This run uses the ASAP7 PDK with modified .lib files. The gates' delay, capacitance and power values were changed, so the results differ from those of the original ASAP7. The other PDK files (.lef, .gds, wire RC) are unchanged.

`src/rtl/instruction_sequencer.sv`:
```
// Program buffer and issue sequencer feeding core: issues one instruction per start/busy
// handshake and flags a core that never acknowledges with busy.
module instruction_sequencer #(
    parameter int INSTRUCTION_WIDTH = 32,
    parameter int DEPTH             = 64,
    parameter int ADDR_WIDTH        = 6,
    parameter int ACK_TIMEOUT       = 8
) (
    input  logic                         clk,
    input  logic                         reset,
    input  logic                         load_en,
    input  logic [ADDR_WIDTH-1:0]        load_addr,
    input  logic [INSTRUCTION_WIDTH-1:0] load_data,
    input  logic [ADDR_WIDTH:0]          length,
    input  logic                         run,
    input  logic                         busy,
    output logic [INSTRUCTION_WIDTH-1:0] instructionOut,
    output logic                         coreStart,
    output logic [ADDR_WIDTH-1:0]        pc,
    output logic                         running,
    output logic                         done,
    output logic                         error
);

    localparam int                TW         = (ACK_TIMEOUT > 2) ? $clog2(ACK_TIMEOUT) : 1;
    localparam logic [TW-1:0]     L_TMO_LAST = TW'(ACK_TIMEOUT - 1);
    localparam logic [ADDR_WIDTH:0] L_DEPTH  = (ADDR_WIDTH + 1)'(DEPTH);

    typedef enum logic [2:0] {
        S_IDLE,
        S_ISSUE,
        S_WAIT_ACK,
        S_WAIT_DONE,
        S_DONE
    } state_t;

    state_t                         r_state;
    state_t                         w_state_next;
    logic [INSTRUCTION_WIDTH-1:0]   r_mem [DEPTH];
    logic [INSTRUCTION_WIDTH-1:0]   r_instr;
    logic [ADDR_WIDTH-1:0]          r_pc;
    logic [ADDR_WIDTH:0]            r_len;
    logic [TW-1:0]                  r_timer;
    logic                           r_error;

    logic [ADDR_WIDTH-1:0]          w_pc_inc;
    logic [TW-1:0]                  w_timer_inc;
    logic [ADDR_WIDTH:0]            w_len_clamped;
    logic                           w_start_prog;
    logic                           w_last;
    logic                           w_timeout;
    logic                           w_advance;

    assign w_pc_inc      = r_pc + ADDR_WIDTH'(1);
    assign w_timer_inc   = r_timer + TW'(1);
    assign w_len_clamped = (length > L_DEPTH) ? L_DEPTH : length;
    assign w_last        = ({1'b0, r_pc} == (r_len - (ADDR_WIDTH + 1)'(1)));
    // Timeout fires on the cycle the incremented count would reach ACK_TIMEOUT-1,
    // so error lands ACK_TIMEOUT cycles after the ISSUE cycle.
    assign w_timeout     = (r_state == S_WAIT_ACK) && !busy && (w_timer_inc == L_TMO_LAST);
    assign w_advance     = (r_state == S_WAIT_DONE) && !busy && !w_last;
    assign w_start_prog  = (r_state == S_IDLE) && run && (length != '0);

    always_ff @(posedge clk or posedge reset) begin
        if (reset) begin
            r_state <= S_IDLE;
        end else begin
            r_state <= w_state_next;
        end
    end

    always_comb begin
        w_state_next = r_state;
        case (r_state)
            S_IDLE:      if (run) w_state_next = (length != '0) ? S_ISSUE : S_DONE;
            S_ISSUE:     w_state_next = S_WAIT_ACK;
            S_WAIT_ACK: begin
                if (busy)           w_state_next = S_WAIT_DONE;
                else if (w_timeout) w_state_next = S_IDLE;
            end
            S_WAIT_DONE: if (!busy) w_state_next = w_last ? S_DONE : S_ISSUE;
            S_DONE:      w_state_next = S_IDLE;
            default:     w_state_next = S_IDLE;
        endcase
    end

    // Buffer survives reset; run wins over a same-cycle load.
    always_ff @(posedge clk) begin
        if ((r_state == S_IDLE) && load_en && !run) begin
            r_mem[load_addr] <= load_data;
        end
    end

    always_ff @(posedge clk or posedge reset) begin
        if (reset) begin
            r_instr <= '0;
            r_pc    <= '0;
            r_len   <= '0;
            r_timer <= '0;
            r_error <= 1'b0;
        end else begin
            if ((r_state == S_IDLE) && run) begin
                r_error <= 1'b0;
            end
            if (w_start_prog) begin
                r_len   <= w_len_clamped;
                r_pc    <= '0;
                r_instr <= r_mem[0];
            end
            if (r_state == S_ISSUE) begin
                r_timer <= '0;
            end
            if ((r_state == S_WAIT_ACK) && !busy) begin
                r_timer <= w_timer_inc;
                if (w_timeout) begin
                    r_error <= 1'b1;
                end
            end
            if (w_advance) begin
                r_pc    <= w_pc_inc;
                r_instr <= r_mem[w_pc_inc];
            end
        end
    end

    assign instructionOut = r_instr;
    assign coreStart      = (r_state == S_ISSUE);
    assign pc             = r_pc;
    assign running        = (r_state != S_IDLE);
    assign done           = (r_state == S_DONE);
    assign error          = r_error;

endmodule

```
`config.mk`:
```
export PLATFORM = asap7
export DESIGN_NAME = instruction_sequencer
export DESIGN_NICKNAME = d
export VERILOG_FILES = /design/src/rtl/instruction_sequencer.sv
export SDC_FILE = /design/constraint.sdc
export NUM_CORES = 2
export LEC_CHECK = 0
export BC_NLDM_LIB_FILES = /design/modified/asap7sc7p5t_AO_RVT_FF_nldm_211120.lib /design/modified/asap7sc7p5t_INVBUF_RVT_FF_nldm_220122.lib /design/modified/asap7sc7p5t_OA_RVT_FF_nldm_211120.lib /design/modified/asap7sc7p5t_SIMPLE_RVT_FF_nldm_211120.lib /design/modified/asap7sc7p5t_SEQ_RVT_FF_nldm_220123.lib
export BUFFER_PORTS_ARGS = -buffer_cell BUFx4_ASAP7_75t_R
export CAP_MARGIN = 20
export CORE_MARGIN = 0.75
export CORE_UTILIZATION = 55
export CORNER = BC
export CTS_BUF_LIST = BUFx8_ASAP7_75t_R
export DETAILED_ROUTE_END_ITERATION = 6
export PLACE_DENSITY = 0.73
export SYNTH_ARGS = -nofsm -noshare
export SYNTH_HDL_FRONTEND = slang
export SYNTH_SLANG_ARGS = --single-unit
```
`constraint.sdc`:
```
# times in ps, capacitances in fF
create_clock -name clk -period 850 [get_ports clk]
set_input_delay 170 -clock clk [delete_from_list [all_inputs] [get_ports clk]]
set_output_delay 170 -clock clk [all_outputs]
set_load 10 [all_outputs]
```
`asap7_excerpts/config.mk`:
```
# Some lines of asap7/config.mk
# A value set with ?= is a default, which the design's own settings replace.
export DONT_USE_CELLS          = *x1p*_ASAP7* *xp*_ASAP7*
export DONT_USE_CELLS          += SDF* ICG*
export MIN_ROUTING_LAYER       ?= M2
export MIN_CLK_ROUTING_LAYER   ?= M4
export MAX_ROUTING_LAYER       ?= M7
```
`asap7_excerpts/tech.lef`:
```
# Some lines of asap7/lef/asap7_tech_1x_201209.lef
LAYER M1
  TYPE ROUTING ;
  DIRECTION VERTICAL ;
  PITCH 0.036 ;
  WIDTH 0.018 ;
END M1
LAYER M2
  TYPE ROUTING ;
  DIRECTION HORIZONTAL ;
  WIDTH 0.018 ;
  PITCH 0.045 0.036 ;
END M2
LAYER M3
  TYPE ROUTING ;
  DIRECTION VERTICAL ;
  PITCH 0.036 ;
  WIDTH 0.018 ;
END M3
LAYER M4
  TYPE ROUTING ;
  DIRECTION HORIZONTAL ;
  PITCH 0.048 ;
  WIDTH 0.024 ;
END M4
LAYER M5
  TYPE ROUTING ;
  DIRECTION VERTICAL ;
  PITCH 0.048 ;
  WIDTH 0.024 ;
END M5
LAYER M6
  TYPE ROUTING ;
  DIRECTION HORIZONTAL ;
  PITCH 0.064 ;
  WIDTH 0.032 ;
END M6
LAYER M7
  TYPE ROUTING ;
  DIRECTION VERTICAL ;
  PITCH 0.064 ;
  WIDTH 0.032 ;
  TYPE ROUTING ;
  DIRECTION VERTICAL ;
END M7
# Some lines of asap7/lef/asap7sc7p5t_28_R_1x_220121a.lef
SITE asap7sc7p5t
  CLASS CORE ;
  SIZE 0.054 BY 0.270 ;
END asap7sc7p5t
```
`asap7_excerpts/setRC.tcl`:
```
# Some lines of asap7/setRC.tcl
# Resistance in kohm and capacitance in fF, per um of wire. Final timing uses extracted values instead.
set_layer_rc -layer M2 -resistance 4.62311E-02 -capacitance 1.84542E-01
set_layer_rc -layer M3 -resistance 3.63251E-02 -capacitance 1.53955E-01
set_layer_rc -layer M4 -resistance 2.03083E-02 -capacitance 1.89434E-01
set_layer_rc -layer M5 -resistance 1.93005E-02 -capacitance 1.71593E-01
set_layer_rc -layer M6 -resistance 1.18619E-02 -capacitance 1.76146E-01
set_layer_rc -layer M7 -resistance 1.25311E-02 -capacitance 1.47030E-01
set_wire_rc -signal -resistance 3.23151E-02 -capacitance 1.73323E-01
set_wire_rc -clock -resistance 5.13971E-02 -capacitance 1.44549E-01
```
`asap7_excerpts/modified/cells.lib`:
```
/* Modified .lib (not the original ASAP7 values) */
/* Excerpt of the modified library that the flow read. Cells: for some kinds of gate, the type with
   the most instances after synthesis. Some cells of the worst setup path after synthesis are
   included. Delay tables are given for some arcs of that path, cut to the rows and columns near its
   slews and loads. Of an arc's conditions, only those that set its delay on the path are kept.
   Further tables are examples, with their first few index points only. All files have the units and
   conditions of the first. Everything else is left out. */
/* /design/modified/asap7sc7p5t_AO_RVT_FF_nldm_211120.lib (modified) */
library (asap7sc7p5t_AO_RVT_FF_nldm_211120) {
  delay_model : table_lookup;
  capacitive_load_unit (1,ff);
  leakage_power_unit : "1pW";
  time_unit : "1ps";
  voltage_unit : "1V";
  input_threshold_pct_fall : 50;
  input_threshold_pct_rise : 50;
  nom_voltage : 0.77;
  output_threshold_pct_fall : 50;
  output_threshold_pct_rise : 50;
  slew_lower_threshold_pct_fall : 10;
  slew_lower_threshold_pct_rise : 10;
  slew_upper_threshold_pct_fall : 90;
  slew_upper_threshold_pct_rise : 90;
  lu_table_template (delay_template_7x7_x1) {
    variable_1 : input_net_transition;
    variable_2 : total_output_net_capacitance;
  }
  power_lut_template (power_template_7x7_x1) {
    variable_1 : input_transition_time;
    variable_2 : total_output_net_capacitance;
  }
  cell (AO21x1_ASAP7_75t_R) {
    area : 0.08748;
    leakage_power () {
      value : 115.641;
    }
    pin (Y) {
      direction : output;
      function : "(A1 * A2) + (B)";
      internal_power () {
        related_pin : "B";
        when : "(!A1 * !A2)";
        rise_power (power_template_7x7_x1) {
          index_1 ("5, 10");
          index_2 ("0.72, 1.44, 2.88");
          values ( \
            "0.107124, 0.112164, 0.116534", \
            "0.101981, 0.106127, 0.110651" \
          );
        }
      }
    }
    pin (A1) {
      direction : input;
      capacitance : 0.725409;
      rise_capacitance : 0.725409;
      fall_capacitance : 0.715568;
    }
    pin (A2) {
      direction : input;
      capacitance : 0.741982;
      rise_capacitance : 0.741982;
      fall_capacitance : 0.741781;
    }
    pin (B) {
      direction : input;
      capacitance : 0.742322;
      rise_capacitance : 0.733377;
      fall_capacitance : 0.742322;
    }
  }
  cell (AO31x2_ASAP7_75t_R) {
    area : 0.23328;
    pin (Y) {
      direction : output;
      function : "(A1 * A2 * A3) + (B)";
      timing () {
        related_pin : "B";
        timing_sense : positive_unate;
        timing_type : combinational;
        when : "(A1 * A2 * !A3)";
        cell_rise (delay_template_7x7_x1) {
          index_1 ("20, 40");
          index_2 ("1.44, 2.88, 5.76");
          values ( \
            "17.5263, 19.8214, 23.6186", \
            "21.4398, 23.8089, 27.6739" \
          );
        }
      }
    }
    pin (A1) {
      direction : input;
      capacitance : 1.44683;
      rise_capacitance : 1.42768;
      fall_capacitance : 1.44683;
    }
    pin (A2) {
      direction : input;
      capacitance : 1.35447;
      rise_capacitance : 1.35447;
      fall_capacitance : 1.35256;
    }
    pin (A3) {
      direction : input;
      capacitance : 1.34269;
      rise_capacitance : 1.34269;
      fall_capacitance : 1.34086;
    }
    pin (B) {
      direction : input;
      capacitance : 1.16529;
      rise_capacitance : 1.16529;
      fall_capacitance : 1.16449;
    }
  }
}
/* /design/modified/asap7sc7p5t_INVBUF_RVT_FF_nldm_220122.lib (modified) */
library (asap7sc7p5t_INVBUF_RVT_FF_nldm_211120) {
  lu_table_template (delay_template_7x7_x1) {
    variable_1 : input_net_transition;
    variable_2 : total_output_net_capacitance;
  }
  cell (BUFx2_ASAP7_75t_R) {
    area : 0.0729;
    leakage_power () {
      value : 114.812;
    }
    pin (Y) {
      direction : output;
      function : "A";
      timing () {
        related_pin : "A";
        timing_sense : positive_unate;
        timing_type : combinational;
        cell_fall (delay_template_7x7_x1) {
          index_1 ("10, 20, 40");
          index_2 ("11.52, 23.04, 46.08");
          values ( \
            "38.3205, 56.7794, 93.4613", \
            "42.5604, 61.0091, 97.7153", \
            "49.5525, 68.0247, 104.701" \
          );
        }
      }
    }
    pin (A) {
      direction : input;
      capacitance : 0.611665;
      rise_capacitance : 0.611665;
      fall_capacitance : 0.611308;
    }
  }
  cell (INVx1_ASAP7_75t_R) {
    area : 0.04374;
    leakage_power () {
      value : 44.6842;
    }
    pin (Y) {
      direction : output;
      function : "!A";
      timing () {
        related_pin : "A";
        timing_sense : negative_unate;
        timing_type : combinational;
        cell_rise (delay_template_7x7_x1) {
          index_1 ("5, 10, 20");
          index_2 ("0.72, 1.44, 2.88");
          values ( \
            "4.37585, 6.03971, 9.29781", \
            "5.62111, 7.45655, 10.7", \
            "7.38339, 9.82141, 13.6632" \
          );
        }
      }
    }
    pin (A) {
      direction : input;
      capacitance : 0.813622;
      rise_capacitance : 0.813577;
      fall_capacitance : 0.813622;
    }
  }
}
/* /design/modified/asap7sc7p5t_OA_RVT_FF_nldm_211120.lib (modified) */
library (asap7sc7p5t_OA_RVT_FF_nldm_211120) {
  lu_table_template (delay_template_7x7_x1) {
    variable_1 : input_net_transition;
    variable_2 : total_output_net_capacitance;
  }
  cell (OA21x2_ASAP7_75t_R) {
    area : 0.10206;
    leakage_power () {
      value : 123.129;
    }
    pin (Y) {
      direction : output;
      function : "(A1 * B) + (A2 * B)";
    }
    pin (A1) {
      direction : input;
      capacitance : 0.896618;
      rise_capacitance : 0.884674;
      fall_capacitance : 0.896618;
    }
    pin (A2) {
      direction : input;
      capacitance : 0.94031;
      rise_capacitance : 0.94031;
      fall_capacitance : 0.94021;
    }
    pin (B) {
      direction : input;
      capacitance : 0.922665;
      rise_capacitance : 0.922665;
      fall_capacitance : 0.912415;
    }
  }
  cell (OAI22x1_ASAP7_75t_R) {
    area : 0.1458;
    pin (Y) {
      direction : output;
      function : "(!A1 * !A2) + (!B1 * !B2)";
      timing () {
        related_pin : "B1";
        timing_sense : negative_unate;
        timing_type : combinational;
        when : "(A1 * A2 * !B2)";
        cell_rise (delay_template_7x7_x1) {
          index_1 ("40, 80, 160");
          index_2 ("0.72, 1.44");
          values ( \
            "18.8117, 21.8864", \
            "24.3215, 28.1268", \
            "32.7473, 37.445" \
          );
        }
      }
    }
    pin (A1) {
      direction : input;
      capacitance : 1.73658;
      rise_capacitance : 1.71287;
      fall_capacitance : 1.73658;
    }
    pin (A2) {
      direction : input;
      capacitance : 1.93603;
      rise_capacitance : 1.93603;
      fall_capacitance : 1.93463;
    }
    pin (B1) {
      direction : input;
      capacitance : 1.60137;
      rise_capacitance : 1.59936;
      fall_capacitance : 1.60137;
    }
    pin (B2) {
      direction : input;
      capacitance : 1.81143;
      rise_capacitance : 1.81143;
      fall_capacitance : 1.78757;
    }
  }
}
/* /design/modified/asap7sc7p5t_SIMPLE_RVT_FF_nldm_211120.lib (modified) */
library (asap7sc7p5t_SIMPLE_RVT_FF_nldm_250407) {
  lu_table_template (delay_template_7x7) {
    variable_1 : input_net_transition;
    variable_2 : total_output_net_capacitance;
  }
  power_lut_template (power_template_7x7) {
    variable_1 : input_transition_time;
    variable_2 : total_output_net_capacitance;
  }
  cell (AND2x2_ASAP7_75t_R) {
    area : 0.08748;
    cell_leakage_power : 69.456;
    leakage_power () {
      value : 69.456;
    }
    pin (Y) {
      direction : output;
      function : "(A * B)";
      timing () {
        related_pin : "A";
        timing_sense : positive_unate;
        timing_type : combinational;
        cell_rise (delay_template_7x7) {
          index_1 ("5, 10, 20");
          index_2 ("1.44, 2.88");
          values ( \
            "12.021, 14.0794", \
            "12.8234, 14.8798", \
            "14.2554, 16.3227" \
          );
        }
      }
    }
    pin (A) {
      direction : input;
      capacitance : 0.593803;
      rise_capacitance : 0.593803;
      fall_capacitance : 0.581948;
    }
    pin (B) {
      direction : input;
      capacitance : 0.605862;
      rise_capacitance : 0.604946;
      fall_capacitance : 0.605862;
    }
  }
  cell (NAND2x1_ASAP7_75t_R) {
    area : 0.08748;
    cell_leakage_power : 79.5949;
    leakage_power () {
      value : 79.5949;
    }
    pin (Y) {
      direction : output;
      function : "(!A) + (!B)";
      timing () {
        related_pin : "A";
        timing_sense : negative_unate;
        timing_type : combinational;
        cell_rise (delay_template_7x7) {
          index_1 ("20, 40");
          index_2 ("5.76, 11.52");
          values ( \
            "18.7808, 29.6054", \
            "23.7779, 34.6026" \
          );
        }
      }
      timing () {
        related_pin : "B";
        timing_sense : negative_unate;
        timing_type : combinational;
        cell_fall (delay_template_7x7) {
          index_1 ("20, 40");
          index_2 ("2.88, 5.76");
          values ( \
            "9.8149, 14.1825", \
            "12.3473, 18.0117" \
          );
        }
      }
    }
    pin (A) {
      direction : input;
      capacitance : 1.04661;
      rise_capacitance : 1.04661;
      fall_capacitance : 1.01395;
    }
    pin (B) {
      direction : input;
      capacitance : 1.04813;
      rise_capacitance : 1.04657;
      fall_capacitance : 1.04813;
    }
  }
  cell (NOR2x1_ASAP7_75t_R) {
    area : 0.08748;
    cell_leakage_power : 54.5888;
    leakage_power () {
      value : 54.5888;
    }
    pin (Y) {
      direction : output;
      function : "(!A * !B)";
      timing () {
        related_pin : "A";
        timing_sense : negative_unate;
        timing_type : combinational;
        cell_rise (delay_template_7x7) {
          index_1 ("5, 10, 20");
          index_2 ("0.72, 1.44");
          values ( \
            "5.69748, 7.28375", \
            "6.72087, 8.35777", \
            "8.03932, 9.99096" \
          );
        }
      }
      internal_power () {
        related_pin : "B";
        rise_power (power_template_7x7) {
          index_1 ("5, 10");
          index_2 ("0.72, 1.44");
          values ( \
            "0.326355, 0.333897", \
            "0.31797, 0.324224" \
          );
        }
      }
    }
    pin (A) {
      direction : input;
      capacitance : 1.38359;
      rise_capacitance : 1.33699;
      fall_capacitance : 1.38359;
    }
    pin (B) {
      direction : input;
      capacitance : 1.40232;
      rise_capacitance : 1.40232;
      fall_capacitance : 1.39983;
    }
  }
  cell (OR2x2_ASAP7_75t_R) {
    area : 0.08748;
    cell_leakage_power : 115.343;
    leakage_power () {
      value : 115.343;
    }
    pin (Y) {
      direction : output;
      function : "(A) + (B)";
    }
    pin (A) {
      direction : input;
      capacitance : 0.82099;
      rise_capacitance : 0.802961;
      fall_capacitance : 0.82099;
    }
    pin (B) {
      direction : input;
      capacitance : 0.81802;
      rise_capacitance : 0.81802;
      fall_capacitance : 0.817204;
    }
  }
  cell (OR4x1_ASAP7_75t_R) {
    area : 0.10206;
    pin (Y) {
      direction : output;
      function : "(A) + (B) + (C) + (D)";
      timing () {
        related_pin : "D";
        timing_sense : positive_unate;
        timing_type : combinational;
        cell_fall (delay_template_7x7) {
          index_1 ("5, 10, 20, 40");
          index_2 ("0.72, 1.44, 2.88, 5.76");
          values ( \
            "33.8849, 37.7123, 43.9726, 54.511", \
            "34.9423, 38.7668, 45.0205, 55.558", \
            "36.9455, 40.7806, 47.034, 57.5523", \
            "40.1064, 44.0229, 50.3664, 60.9745" \
          );
        }
      }
    }
    pin (A) {
      direction : input;
      capacitance : 0.93941;
      rise_capacitance : 0.93941;
      fall_capacitance : 0.937193;
    }
    pin (B) {
      direction : input;
      capacitance : 0.877512;
      rise_capacitance : 0.861066;
      fall_capacitance : 0.877512;
    }
    pin (C) {
      direction : input;
      capacitance : 0.875638;
      rise_capacitance : 0.857522;
      fall_capacitance : 0.875638;
    }
    pin (D) {
      direction : input;
      capacitance : 0.901533;
      rise_capacitance : 0.881838;
      fall_capacitance : 0.901533;
    }
  }
  cell (TIEHIx1_ASAP7_75t_R) {
    area : 0.04374;
    cell_leakage_power : 0.683228;
    leakage_power () {
      value : 0.683228;
    }
    pin (H) {
      direction : output;
      function : "1";
    }
  }
  cell (XNOR2x2_ASAP7_75t_R) {
    area : 0.16038;
    cell_leakage_power : 162.083;
    leakage_power () {
      value : 162.083;
    }
    pin (Y) {
      direction : output;
      function : "(A * B) + (!A * !B)";
      timing () {
        related_pin : "A";
        timing_sense : non_unate;
        timing_type : combinational;
        cell_rise (delay_template_7x7) {
          index_1 ("5, 10");
          index_2 ("1.44, 2.88");
          values ( \
            "26.5412, 29.4435", \
            "28.0201, 30.9293" \
          );
        }
      }
    }
    pin (A) {
      direction : input;
      capacitance : 1.39609;
      rise_capacitance : 1.38782;
      fall_capacitance : 1.39609;
    }
    pin (B) {
      direction : input;
      capacitance : 1.3085;
      rise_capacitance : 1.3085;
      fall_capacitance : 1.1845;
    }
  }
}
/* /design/modified/asap7sc7p5t_SEQ_RVT_FF_nldm_220123.lib (modified) */
library (asap7sc7p5t_SEQ_RVT_FF_nldm_220123) {
  lu_table_template (delay_template_7x7) {
    variable_1 : input_net_transition;
    variable_2 : total_output_net_capacitance;
  }
  power_lut_template (passive_power_template_7x1) {
    variable_1 : input_transition_time;
  }
  cell (DFFHQNx1_ASAP7_75t_R) {
    area : 0.2916;
    leakage_power () {
      value : 173.303;
    }
    pin (QN) {
      direction : output;
      function : "IQN";
      timing () {
        related_pin : "CLK";
        timing_sense : non_unate;
        timing_type : rising_edge;
        cell_rise (delay_template_7x7) {
          index_1 ("5, 10, 20");
          index_2 ("0.72, 1.44");
          values ( \
            "27.3415, 30.0398", \
            "28.6155, 31.2816", \
            "30.6923, 33.3923" \
          );
        }
      }
    }
    pin (CLK) {
      direction : input;
      capacitance : 0.657733;
      rise_capacitance : 0.651986;
      fall_capacitance : 0.657733;
      internal_power () {
        when : "(!D * !QN)";
        fall_power (passive_power_template_7x1) {
          index_1 ("5, 10");
          values ( \
            "0.489058, 0.485111" \
          );
        }
      }
    }
    pin (D) {
      direction : input;
      capacitance : 0.782901;
      rise_capacitance : 0.782901;
      fall_capacitance : 0.780263;
    }
    ff (IQN,IQNN) {
      clocked_on : "CLK";
      next_state : "!D";
    }
  }
}
```
(results with the modified .lib)
# The excerpt's cells in the synthesized netlist
# synth_cells_by_type
cell_type,count,area_um2
AO21x1,2126,185.982
NOR2x1,2054,179.684
DFFHQNx1,2048,597.197
BUFx2,871,63.496
OA21x2,354,36.129
OR2x2,215,18.808
AND2x2,106,9.273
INVx1,91,3.980
NAND2x1,37,3.237
OAI22x1,22,3.208
XNOR2x2,11,1.764
OR4x1,8,0.816
AO31x2,7,1.633
TIEHIx1,1,0.044
other types (32),1522,218.758
all cells,9473,1324.010

# Worst setup path after synthesis, arc by arc
# OpenSTA, ideal clock, no wires.
# synth_launch
kind,input to register
port_arrival_ps,170.0
# synth_arcs
cell_type,arc,edges,input_transition_ps,fanout,load_cap_fF,cell_delay_ps
OR4x1,D->Y,fall->fall,0.0,1,0.90,33.8
OR4x1,D->Y,fall->fall,14.5,6,4.08,50.3
NAND2x1,A->Y,fall->rise,35.1,9,6.59,24.1
NAND2x1,B->Y,rise->fall,34.0,3,3.81,13.3
BUFx2,A->Y,fall->fall,18.0,10,15.09,47.4
OAI22x1,B1->Y,fall->rise,54.7,1,1.17,22.9
AO31x2,B->Y,rise->rise,30.1,1,0.79,18.4
# synth_capture
t_arrival_ps,380.3
required_ps,838.1
setup_slack_ps,457.8

(results with the modified .lib)
==> results_tabular.tex <==
\begin{tabular}{lr}
\hline
Metric & Value \\
\hline
\multicolumn{2}{l}{\textbf{Floorplanning}} \\
\quad Floorplan Core Area & 2400 um\^{}2 \\
\quad Total Die Area & 2560 um\^{}2 \\
\quad Width of the die & 50.6 um \\
\quad Die Ht & 50.6 um \\
\quad Number of rows created at floorplan & 181 \\
\quad Starting Density & 0.553 \\
\quad Number of top-level design ports & 92 \\
\multicolumn{2}{l}{\textbf{STA}} \\
\quad Number of failing setup endpoints in the final timing report & 0 \\
\quad Worst slew margin relative to its limit & 0.0188 \\
\quad Unrepaired setup endpoints after global routing & no \\
\quad Final TNS setup & 0 ps \\
\quad Hold violation total from the final report & 0 \\
\quad Final worst path period need & 636 ps \\
\quad Maximum clock frequency & 1570 MHz \\
\quad Max Clock Skew & 8.23 ps \\
\quad Period Utilization, post-route & 0.749 \\
\quad Transition at the pin with the smallest max-transition slack & 314 ps \\
\quad Max-slew violation total from the final report & 0 \\
\multicolumn{2}{l}{\textbf{Clock network}} \\
\quad Number of buffers inserted for hold repair after clock tree synthesis & 0 \\
\quad Number of buffers inserted during clock tree synthesis & 274 \\
\quad Number of sinks handled by clock tree synthesis & 2,100 \\
\quad CTS tree & done \\
\quad CTS root buf & BUFx8\_ASAP7\_75t\_R \\
\quad H-tree level count & 5 \\
\quad Setup bufs post-CTS & 0 \\
\quad Clk Latency, worst-skew pair & 145 ps \\
\quad Clock-pin slew of the registers on the worst-case setup and hold paths & 18 ps \\
\quad Deepest clock path buffer count & 4 \\
\quad Post-cts gate resize count & 0 \\
\multicolumn{2}{l}{\textbf{Power}} \\
\quad Proportion of total power due to net switching & 0.444 \\
\quad Static Leakage & 997 nW \\
\quad Clock network fraction of design power & 0.225 \\
\quad P\_sw & 0.00482 W \\
\quad Internal Dissipation & 0.00605 W \\
\quad Sequential fraction of design power & 0.314 \\
\quad PD cells & 8100 nW/um\^{}2 \\
\quad Portion of total power attributed to combinational logic & 0.462 \\
\quad Worst-case vdd ir drop & 4.19 mV \\
\multicolumn{2}{l}{\textbf{Logic synthesis}} \\
\quad Sequential area share after synthesis & 0.466 \\
\quad Fraction of synthesized cell area in xor and xnor cells & 0.00157 \\
\quad Share of Yosys cell area claimed by the top area cell type & 0.451 \\
\quad Synth Warn \# & 1 \\
\quad Post-synth top flop & DFFHQNx1\_ASAP7\_75t\_R \\
\quad Area fraction in and, or, nand and nor cells after synthesis & 0.175 \\
\quad Combinational family with the most area after synthesis & compound AO/OA/AOI/OAI gates \\
\quad Distinct cells, synth & 46 \\
\quad Post-synthesis adder-cell area fraction & 0 \\
\quad Biggest area consumer among synthesized cells & DFFHQNx1\_ASAP7\_75t\_R \\
\quad Biggest area contributors in the synthesized netlist & DFFHQNx1\_ASAP7\_75t\_R, AO21x1\_ASAP7\_75t\_R, NOR2x1\_ASAP7\_75t\_R, BUFx2\_ASAP7\_75t\_R, OA21x2\_ASAP7\_75t\_R \\
\quad Cells after synthesis & 9,473 \\
\quad Syn\_area\_per\_cell & 0.140 um\^{}2 \\
\quad Seq cells post-synth & 2,100 \\
\quad Cell Area, Synth & 1320 um\^{}2 \\
\quad Most common library cells after synthesis & AO21x1\_ASAP7\_75t\_R, NOR2x1\_ASAP7\_75t\_R, DFFHQNx1\_ASAP7\_75t\_R, BUFx2\_ASAP7\_75t\_R, OA21x2\_ASAP7\_75t\_R \\
\quad Compound-gate portion of the synthesized area & 0.296 \\
\quad Library cell with the highest instance count after synthesis & AO21x1\_ASAP7\_75t\_R \\
\quad Share of synthesized registers carrying an async set or reset & 0.0248 \\
\multicolumn{2}{l}{\textbf{Routing}} \\
\quad Drt pass-1 iters & 6 \\
\quad Via density per instance & 9.21 \\
\quad Number of violations reported at the end of detailed-routing iteration 0 & 2,428 \\
\quad Count of antenna-violating nets left after detailed routing & 0 \\
\quad Per-cell routed wire length & 3.25 um \\
\quad Routed via count & 88,534 \\
\quad WL final & 31.3 mm \\
\quad Post-detailed-route DRC marker count & 0 \\
\multicolumn{2}{l}{\textbf{Worst setup path}} \\
\quad Required time at the worst-slack endpoint & 680 ps \\
\quad Critical Path Fanout Max & 67 \\
\quad Source of the critical timing path & pc[0] \\
\quad Sequence of cells on the critical path & BUFx3 -> BUFx6f -> INVx1 -> BUFx4 \\
\quad Reg-to-Reg Start & pc[2] \\
\quad WP data arrival & 466 ps \\
\quad Max incr delay on CP & 64 ps \\
\quad Kind of launch point of the worst setup path & flop \\
\quad Category of the most critical setup path & flop to primary output \\
\quad Sort of element at the end of the critical path & primary output \\
\quad Standard cell with the maximum stage delay on the critical path & BUFx3\_ASAP7\_75t\_R \\
\multicolumn{2}{l}{\textbf{Finish}} \\
\quad Area occupied by multi-input gates & 626 um\^{}2 \\
\quad Post-Route Utilization & 0.560 \\
\quad Sequential Area & 617 um\^{}2 \\
\quad Layout Nets & 9,050 \\
\quad P\&R area growth vs syn & 1.40\% \\
\quad Antenna Cells & 0 \\
\quad Share of cells above drive strength 1 & 0.206 \\
\quad Fillcell total & 11,165 \\
\multicolumn{2}{l}{\textbf{Global route}} \\
\quad Vias in the first global route & 77,853 \\
\quad Largest net degree at the start of global routing & 118 \\
\quad Global-route wire length before repair & 45.7 mm \\
\quad All-Layer GR Usage & 0.142 \\
\quad Global-route congestion overflow total & 0 \\
\multicolumn{2}{l}{\textbf{Placement}} \\
\quad Total half-perimeter wirelength after legalization and detailed placement & 17.8 mm \\
\quad Number of buffer cells added on primary ports & 91 \\
\quad Final GP Congestion & 0.570 \\
\multicolumn{2}{l}{\textbf{Worst hold path}} \\
\quad Hold Path Class & flop to flop \\
\quad Startpoint of the most critical hold path & r\_timer[2] \\
\multicolumn{2}{l}{\textbf{Flow run}} \\
\quad Count of maximum capacitance violations & 0 \\
\multicolumn{2}{l}{\textbf{Status}} \\
\quad Result of the run & finished, final reports clean \\
\hline
\end{tabular}
[worst max-delay path, delay by kind of cell (launching register included)]
| family | cells | cell delay [ps] |
|---|---|---|
| flops | 1 | 55 |
| buf+inv | 4 | 233 |
[state kept, by name (all words and copies together) (netlist names)]
register,flops
r_len,7
r_timer,3
pc,6
error,1
r_mem,2048
instructionOut,32
r_state,3
[power groups by stage]
stage | combinational, W | clock (W) | sequential (W)
6_report | 0.00502 | 0.00244 | 0.00341
5_1_grt | 0.00515 | 0.00257 | 0.00343
4_1_cts | 0.00493 | 0.00244 | 0.00341
3_5_place_dp | 0.00491 | 0 | 0.00351
3_3_place_gp | 0.00489 | 0 | 0.00350
2_1_floorplan | 0.00419 | 0 | 0.00345
[stage by stage]
stage,setup slack [ps],hold slack (ps),instance area [um^2],cells,power (W)
after floorplan,458,33.5,1330,9524,0.00763
after global placement,269,35.1,1280,9174,0.00839
after detailed placement,311,34.9,1290,9177,0.00842
after CTS,200,35.5,1340,9615,0.0108
after global routing,197,37.2,1340,9615,0.0112
final,214,36.4,1340,9615,0.0109
[placed cells by master, fill, tap and decap left out, drive strengths merged, types with 20 or more instances in the layout]
cell type	synthesis	final
NAND2	39	39
AO222	160	160
OA211	94	94
AO221	184	184
TIEHI	1	52
AO21	2126	2126
AO22	127	127
OR3	85	85
AOI211	87	87
BUF	1018	501
OA21	354	354
AND4	20	20
OA222	89	89
DFFHQN	2048	2048
AND3	98	98
OAI22	22	22
OA33	52	52
AO32	37	37
INV	92	247
NOR2	2054	2054
DFFASRHQN	52	52
OA22	230	230
OR2	215	215
AND2	108	108
[worst paths after layout]
check / slack [ps] / endpoint / cells after the start
worst max-delay path: 214 / pc[0] / 4
worst min-delay path: 36 / r_timer[2] / 1
worst max register to register: 318 / instructionOut[8] / 8
worst min register to register: 36 / r_timer[2] / 1
max in group asynchronous: 651 / instructionOut[19] / 3
min in group asynchronous: 51 / r_timer[1] / 2
[logic make-up (layout without fill, tap and decap cells)]
group           Yosys count  count (layout)
simple gates           2636            2636
flops                  2100            2100
buf+inv                1110             748
compound gates         3613            3613
xor+xnor                 13              13
other cells               1              52
[routing by layer]
layer	track usage	wire, um	up-vias
M6	0	24	0
M4	0.0372	4040	600
M5	0.0212	587	12
M3	0.290	15100	6261
M2	0.342	11500	49383
M1	-	-	32278
M7	0	0	-
[area by class of cell]
type	instances	share of cell area
multi-input combinational	6262	0.467
sequential	2100	0.460
clock buffer	283	0.0369
timing repair buffer	218	0.0169
tap	453	0.00984
clock inverter	155	0.00559
inverter	92	0.00304
tie	52	0.00169
(Power assumes the default switching activity.)
